## src/rtl/divclk_mon_pkg.sv

```systemverilog
// Shared types and constants for the divided-clock period monitor family.
package divclk_mon_pkg;

  typedef enum logic [1:0] {StIdle, StArm, StMeas} state_e;

  localparam int unsigned CntWDefault = 16;

  // All-ones value of a counter of the given width (saturation point).
  function automatic int unsigned cnt_max(input int unsigned width);
    return (width >= 32) ? 32'hffff_ffff : (32'd1 << width) - 32'd1;
  endfunction

endpackage

```

## src/rtl/divclk_mon_sync.sv

```systemverilog
// Multi-flop synchroniser for a slow asynchronous signal with a one-cycle rising-edge pulse.
module divclk_mon_sync #(
  parameter int unsigned SYNC_STG = 2
) (
  input  logic mclk,
  input  logic srstz,
  input  logic async_in,
  output logic rise
);

  logic [SYNC_STG-1:0] sync_q;
  logic                dly_q;

  always_ff @(posedge mclk or negedge srstz) begin
    if (!srstz) begin
      sync_q <= '0;
      dly_q  <= 1'b0;
    end else begin
      sync_q <= {sync_q[SYNC_STG-2:0], async_in};
      dly_q  <= sync_q[SYNC_STG-1];
    end
  end

  assign rise = sync_q[SYNC_STG-1] & ~dly_q;

endmodule

```

## src/rtl/divclk_mon.sv

```systemverilog
// Period monitor: measures the mclk-cycle spacing of clk_in rising edges and flags
// periods outside [lo_lim, hi_lim] or a missing edge (counter saturation).
module divclk_mon
  import divclk_mon_pkg::*;
#(
  parameter int unsigned CNT_W    = CntWDefault,
  parameter int unsigned SYNC_STG = 2
) (
  input  logic             mclk,
  input  logic             srstz,
  input  logic             en,
  input  logic             clk_in,
  input  logic [CNT_W-1:0] lo_lim,
  input  logic [CNT_W-1:0] hi_lim,
  input  logic             clr_err,
  output logic [CNT_W-1:0] period,
  output logic             period_vld,
  output logic             err_fast,
  output logic             err_slow,
  output logic             err_stuck,
  output logic             busy
);

  localparam logic [CNT_W-1:0] CntMax = CNT_W'(cnt_max(CNT_W));
  localparam logic [CNT_W-1:0] CntOne = CNT_W'(1);

  state_e           state_q, state_d;
  logic [CNT_W-1:0] cnt_q, cnt_d;
  logic [CNT_W-1:0] period_q, period_d;
  logic             vld_q, vld_d;
  logic             fast_q, fast_d, slow_q, slow_d, stuck_q, stuck_d;
  logic             rise, sat, set_fast, set_slow, set_stuck;

  divclk_mon_sync #(
    .SYNC_STG(SYNC_STG)
  ) u_sync (
    .mclk    (mclk),
    .srstz   (srstz),
    .async_in(clk_in),
    .rise    (rise)
  );

  assign sat = (cnt_q == CntMax);

  always_comb begin
    state_d   = state_q;
    cnt_d     = cnt_q;
    period_d  = period_q;
    vld_d     = 1'b0;
    set_fast  = 1'b0;
    set_slow  = 1'b0;
    set_stuck = 1'b0;
    // Disabling wins over any coincident edge.
    if (!en) begin
      state_d = StIdle;
      cnt_d   = '0;
    end else begin
      unique case (state_q)
        StIdle: begin
          state_d = StArm;
          cnt_d   = '0;
        end
        StArm: begin
          if (rise) begin
            state_d = StMeas;
            cnt_d   = CntOne;
          end else if (sat) begin
            set_stuck = 1'b1;
            cnt_d     = '0;
          end else begin
            cnt_d = cnt_q + CntOne;
          end
        end
        StMeas: begin
          if (rise) begin
            period_d = cnt_q;
            vld_d    = 1'b1;
            set_fast = (cnt_q < lo_lim);
            set_slow = (cnt_q > hi_lim);
            cnt_d    = CntOne;
          end else if (sat) begin
            // Partial measurement is dropped; re-arm on the next edge.
            set_stuck = 1'b1;
            state_d   = StArm;
            cnt_d     = '0;
          end else begin
            cnt_d = cnt_q + CntOne;
          end
        end
        default: begin
          state_d = StIdle;
          cnt_d   = '0;
        end
      endcase
    end
  end

  // Set has priority over a coincident clear.
  always_comb begin
    fast_d  = set_fast  | (fast_q  & ~clr_err);
    slow_d  = set_slow  | (slow_q  & ~clr_err);
    stuck_d = set_stuck | (stuck_q & ~clr_err);
  end

  always_ff @(posedge mclk or negedge srstz) begin
    if (!srstz) begin
      state_q  <= StIdle;
      cnt_q    <= '0;
      period_q <= '0;
      vld_q    <= 1'b0;
      fast_q   <= 1'b0;
      slow_q   <= 1'b0;
      stuck_q  <= 1'b0;
    end else begin
      state_q  <= state_d;
      cnt_q    <= cnt_d;
      period_q <= period_d;
      vld_q    <= vld_d;
      fast_q   <= fast_d;
      slow_q   <= slow_d;
      stuck_q  <= stuck_d;
    end
  end

  assign period     = period_q;
  assign period_vld = vld_q;
  assign err_fast   = fast_q;
  assign err_slow   = slow_q;
  assign err_stuck  = stuck_q;
  assign busy       = (state_q != StIdle);

endmodule

```

## config.mk

```make
export PLATFORM = ihp-sg13g2
export DESIGN_NAME = divclk_mon
export DESIGN_NICKNAME = d
export VERILOG_FILES = /design/src/rtl/divclk_mon_pkg.sv /design/src/rtl/divclk_mon_sync.sv /design/src/rtl/divclk_mon.sv
export SDC_FILE = /design/constraint.sdc
export NUM_CORES = 1
export LEC_CHECK = 0
export BUFFER_PORTS_ARGS = -buffer_cell sg13g2_buf_2
export CORE_UTILIZATION = 46
export DETAILED_ROUTE_END_ITERATION = 10
export PLACE_DENSITY = 0.78
export SYNTH_ARGS = -nofsm -noshare
export SYNTH_HDL_FRONTEND = slang
export SYNTH_HIERARCHICAL = 1
export SYNTH_SLANG_ARGS = --single-unit
```

## constraint.sdc

```tcl
create_clock -name mclk -period 1.7 [get_ports mclk]
set_input_delay 0.34 -clock mclk [delete_from_list [all_inputs] [get_ports mclk]]
set_output_delay 0.34 -clock mclk [all_outputs]
set_load 0.01 [all_outputs]
```

==> impl_metrics.json, run 1 <==
{
  "critPathCaptureType": "register",
  "final_cell_area_mm2": 0.00504,
  "clk_latency_ps": 230,
  "synth_cell_types": 32,
  "cp_top_family": "simple AND/OR/NAND/NOR gates",
  "min_period_over_period_pct": 79.3,
  "power.leakage_nw": 280,
  "hold_path.class": "reg2reg",
  "wire_per_inst_um": 23.5,
  "place_hpwl_um": 6700,
  "cts_sinks": 41,
  "comb_power_share_pct": 6.4,
  "fin_nets": 381,
  "die_y_um": 133,
  "syn_to_final_growth_pct": 13.7,
  "rows": 25,
  "finalClockSkew_ps": 5.39,
  "power.density_mw_per_mm2": 370,
  "grt_pass1_vias": 2049,
  "die_area_mm2": 0.0177,
  "syn-num-nets": 306,
  "fmax_mhz": 742,
  "clk_pin_slew_ps": 40,
  "cap_violations": 0,
  "htree_levels": 3,
  "drt-initial-drc-count": 132,
  "ctsResizeCount": 0,
  "arrival_ps": 1450,
  "start_util_pct": 48.1,
  "grt_use_total_pct": 6.64,
  "ctsHoldBuffers": 0,
  "intPower_w": 0.00158,
  "placed_area_mm2": 0.00487,
  "synth.yosys.warnings": 4,
  "ant_nets": 0,
  "die_w_um": 133,
  "synth_seq_cells": 41,
  "final-setup-viol-count": 0,
  "startpoint": "cnt_q[4]",
  "slew-limit-headroom_pct": 87.9,
  "synth_area_leader_cell": "dfrbpq_1",
  "cts_tree": "done",
  "cts_root_buf": "buf_4",
  "p_clk_share_pct": 22.9,
  "timing.rr.start": "cnt_q[4]",
  "core_mm2": 0.00921,
  "netlist_top_cells_area": "dfrbpq_1 (45%), mux2_1 (6.1%), xnor2_1 (4.9%)",
  "synthCells": 269,
  "crit_buf_inv": 0,
  "grt_pass1_wl_um": 12700,
  "swShare_pct": 15.4,
  "setup.worst_path.start_class": "register",
  "io_buffers": 57,
  "wl_um": 8210,
  "drt_first_pass_iters": 4,
  "switchingPower_w": 0.000287,
  "finalSetupTns_ps": 0,
  "synth-seq-area-share_pct": 45.3,
  "r2r_slack_ps": 350,
  "hp-start": "u_sync/sync_q[0]",
  "drv_fanout": 0,
  "gr-total-overflow": 0,
  "ioPinCount": 58,
  "antenna_found_initial": 0,
  "power_frac_seq_pct": 70.7,
  "cts_setup_buffers": 0,
  "grt_max_degree": 9,
  "worstSetupPathType": "reg2reg",
  "yosysTopAreaCellShare_pct": 45.3,
  "drive_above_1_share_pct": 20.6,
  "numCtsBuffers": 9,
  "antenna_cells": 0,
  "synth_area_mm2": 0.00443,
  "crit_fanout": 6,
  "clk_path_buf_depth": 2,
  "final_util_pct": 54.7,
  "syn_area_per_cell_um2": 16.5,
  "max_stage_delay_ps": 270,
  "ir_drop_uv": 3070,
  "drc_errors": 0,
  "crit_required_ps": 1800,
  "routabilityCongestion": 0.529,
  "final_max_slew_viol_count": 0,
  "status": "completed",
  "finalHoldViolations": 0,
  "via_per_inst": 5.69,
  "tightest_slew_ps": 304,
  "timing.final.crit_period_ps": 1350,
  "slowest_stage": "dfrbpq_1",
  "path_cells": "and3_2, and4_2, nand4_1, o21ai_1, a22oi_1, nor2b_1",
  "rsz0062_at_grt": "false",
  "vias": 1986,
  "tapCellCount": 0
}
-- worst reg2reg max path: cells and delay by family (launching register included) --
kind             cells  stage delay [ps]
AO/OA/AOI/OAI        2              260
AND/OR/NAND/NOR      4              700
flip-flops           1              270
-- worst paths after layout --
kind,depth (start not counted),endpoint
max,6,state_q[0]
min,0,u_sync/sync_q[1]
max reg2reg,6,state_q[0]
min reg2reg,0,u_sync/sync_q[1]
max in group asynchronous,3,period[9]
min in group asynchronous,1,period[3]
-- through the flow --
stage	worst slack [ps]	hold slack [ps]	cells	total power (W)
after floorplan	514	184	269	0.00140
after global placement	368	184	333	0.00145
after detailed placement	342	184	333	0.00145
after CTS	345	183	349	0.00187
after global routing	243	167	349	0.00192
final	352	196	349	0.00186
-- synthesized netlist by cell type (all sizes together) --
library cell,number
and3,3
and2,2
nor4,4
a221oi,4
inv,20
nor3,5
a21o,1
xor2,12
nand3,8
or2,1
nand2b,18
nand2,16
nor2,20
nand3b,1
and4,3
o21ai,16
mux2,16
nand4,9
a22oi,4
a21oi,12
xnor2,15
dfrbpq,41
buf,14
nor2b,24
-- routing by layer --
layer   routed length, um  share of wire (%)  up-vias  global-route usage (%)
Metal2               4310                 53      858                    16.7
Metal3               3690                 45       30                    10.6
Metal4                177                2.2        4                       0
Metal5                 27               0.33        -                       0
Metal1                  -                  -     1094                       -
-- kinds of logic after synthesis --
logic type / count (synthesis) / share of synthesized area (%)
muxes: 16 / 6.59
AOI/OAI and AO/OA: 37 / 8.31
DFF: 41 / 45.3
buffers and inverters: 34 / 7.74
and+or+nand+nor: 114 / 23.2
xor gates and xnor gates: 27 / 8.84
-- layout make-up --
cell class / count / area (um^2)
clock buffer: 9 / 131
clock inverter: 7 / 38.1
fill: 546 / 4170
inverter: 20 / 109
multi-input combinational: 194 / 2080
sequential: 41 / 2010
timing repair buffer: 78 / 671
-- layout by cell type, fill, tap and decap left out, types with 2 or more instances in the layout --
cell / n
a21oi_1: 12
a221oi_1: 4
a22oi_1: 4
and2_1: 2
and3_2: 2
and4_1: 2
buf_1: 20
buf_2: 58
buf_4: 9
dfrbpq_1: 41
inv_1: 27
mux2_1: 15
nand2_1: 16
nand2b_1: 18
nand3_1: 8
nand4_1: 9
nor2_1: 20
nor2b_1: 23
nor3_1: 5
nor4_1: 4
o21ai_1: 16
xnor2_1: 15
xor2_1: 12
-- flip-flops by register name (all words and copies together), names as in the netlist --
name           cells
u_sync/sync_q      2
period_vld         1
period            16
err_fast           1
err_stuck          1
u_sync/dly_q       1
cnt_q             16
err_slow           1
state_q            2
-- power by group through the flow --
stage | Clock, W | Sequential (W) | Combinational (W)
after global placement | 0 | 0.00133 | 0.000117
after global routing | 0.000476 | 0.00131 | 0.000132
final | 0.000427 | 0.00132 | 0.000119
after detailed placement | 0 | 0.00133 | 0.000119
after CTS | 0.000439 | 0.00132 | 0.000120
after floorplan | 0 | 0.00133 | 0.0000637
Power figures use the tool's default switching activity.
==> inputs of run 2 (changes only) <==
==> constraint.sdc (replaced) <==
create_clock -name mclk -period 1.25 [get_ports mclk]
set_input_delay 0.25 -clock mclk [delete_from_list [all_inputs] [get_ports mclk]]
set_output_delay 0.25 -clock mclk [all_outputs]
set_load 0.01 [all_outputs]
==> run 2 against run 1 <==
  * Clock power rose by 34%
  * Global-route usage is the same
  * Design area is 3.1% higher
  * Die area unchanged
  * Maximum frequency grew 12%
  * Utilization grew 1.7 points
  * Critical path depth is the same
  * Combinational power is 44% higher
  * Setup slack got worse by 310 ps
  * Cell count increased by 4.6%
  * Clock skew decreased by 1.4 ps
  * Largest power group unchanged
==> impl_metrics.json, run 2 (same netlist as run 1, synthesis figures left out) <==
{
  "wire_per_inst_um": 23.2,
  "path_cells": "and3_2, and4_2, nand4_1, o21ai_1, o21ai_1, and2_1",
  "slew-limit-headroom_pct": 87.1,
  "whs_path_depth": 1,
  "final-setup-viol-count": 0,
  "finalClockSkew_ps": 4.01,
  "place_hpwl_um": 6890,
  "clk_latency_ps": 230,
  "holdWs_ps": 104,
  "cp_top_family": "simple AND/OR/NAND/NOR gates",
  "clk_path_buf_depth": 2,
  "status": "completed",
  "gr-total-overflow": 0,
  "metal3_length_um": 3860,
  "numCtsBuffers": 9,
  "max_stage_delay_ps": 220,
  "antenna_found_initial": 0,
  "path_depth": 6,
  "syn_to_final_growth_pct": 17.2,
  "r2r_cells": 6,
  "min_period_over_period_pct": 96.3,
  "vias": 2001,
  "power.leakage_nw": 274,
  "grt_pass1_vias": 2092,
  "htree_levels": 3,
  "ir_drop_uv": 5290,
  "drt-initial-drc-count": 82,
  "ant_nets": 0,
  "die_area_mm2": 0.0177,
  "drive_above_1_share_pct": 23.0,
  "rows": 25,
  "via_per_inst": 5.48,
  "cts_root_buf": "buf_4",
  "ctsHoldBuffers": 0,
  "finalHoldViolations": 0,
  "grt_pass1_wl_um": 12700,
  "crit_buf_inv": 0,
  "wl_metal4_um": 245,
  "start_util_pct": 48.1,
  "cap_violations": 0,
  "routabilityCongestion": 0.542,
  "arrival_ps": 1330,
  "placed_area_mm2": 0.00497,
  "io_buffers": 57,
  "die_w_um": 133,
  "final_cell_mix": "buf_2 (64), dfrbpq_1 (37), buf_1 (29)",
  "worst_path_most_repeated_cell": "o21ai_1",
  "timing.final.crit_period_ps": 1200,
  "cts_tree": "done",
  "top_layer_used": "Metal4",
  "hold_path.class": "in2reg",
  "final_common_cell": "buf_2",
  "wl_um": 8470,
  "wl_metal2_um": 4370,
  "crit_fanout": 4,
  "final_cell_area_mm2": 0.00520,
  "tightest_slew_ps": 324,
  "tapCellCount": 0,
  "ioPinCount": 58,
  "clk_pin_slew_ps": 40,
  "drt_first_pass_iters": 4,
  "worstSetupPathType": "reg2reg",
  "power.density_mw_per_mm2": 488,
  "cts_sinks": 41,
  "critPathCaptureType": "register",
  "drc_errors": 0,
  "antenna_cells": 0,
  "fmax_mhz": 831,
  "fin_nets": 397,
  "die_y_um": 133,
  "setup.worst_path.start_class": "register",
  "core_mm2": 0.00921,
  "slowest_stage": "dfrbpq_2",
  "grt_use_total_pct": 6.64,
  "final_max_slew_viol_count": 0,
  "drv_fanout": 0,
  "crit_required_ps": 1370,
  "grt_max_degree": 9
}
-- run 2: cell count changes in the layout (fill, tap and decap cells not counted), sizes merged --
| cell | change |
|---|---|
| buf | +16 |
-- run 2: path summary, 6_finish.rpt --
check,startpoint,endpoint,slack (ps)
worst max-delay path,cnt_q[0],state_q[1],50
max in group asynchronous,srstz,period[12],690
worst max register to register,cnt_q[0],state_q[1],50
worst min-delay path,clk_in,u_sync/sync_q[0],100
min in group asynchronous,srstz,cnt_q[3],270
worst min register to register,u_sync/sync_q[0],u_sync/sync_q[1],200
-- run 2: what timing repair did --
item | CTS | global route
endpoints found under the setup margin | 2 | 6
setup buffers | 0 | 5
pin swaps | 1 | 4
resized for setup | 1 | 5
cloned | 0 | 0
-- run 2: per-stage QoR --
step	TNS, ps	std cells	setup slack (ps)	total power [W]	util (%)
4_1_cts	0	360	3.09	0.00254	55.9
6_report	0	365	46.6	0.00253	56.4
5_1_grt	-39.4	365	-24.6	0.00261	56.4
3_3_place_gp	0	344	3.66	0.00197	54.0
3_5_place_dp	-16.6	344	-9.94	0.00198	54.0
2_1_floorplan	0	269	63.7	0.00190	-
-- run 2: cell type report --
| type | instances | area [um^2] |
|---|---|---|
| clock buffers | 9 | 131 |
| clock inverters | 7 | 38.1 |
| fillers | 523 | 4010 |
| inverters | 20 | 109 |
| multi-input cells | 194 | 2090 |
| flip-flops and latches | 41 | 2020 |
| repair buffers | 94 | 815 |
-- run 2: routing by layer --
layer | vias to the layer above | global-route usage (%)
Metal5 | - | 0
Metal4 | 0 | 0.452
Metal3 | 30 | 11.0
Metal2 | 846 | 15.7
Metal1 | 1125 | -
-- run 2: report_power, final --
| part | total (W) | switching [W] | internal (W) |
|---|---|---|---|
| registers | 0.00179 | 0.00000735 | 0.00178 |
| logic | 0.000171 | 0.0000874 | 0.0000837 |
| clock network | 0.000572 | 0.000291 | 0.000281 |
| total | 0.00253 | 0.000386 | 0.00215 |
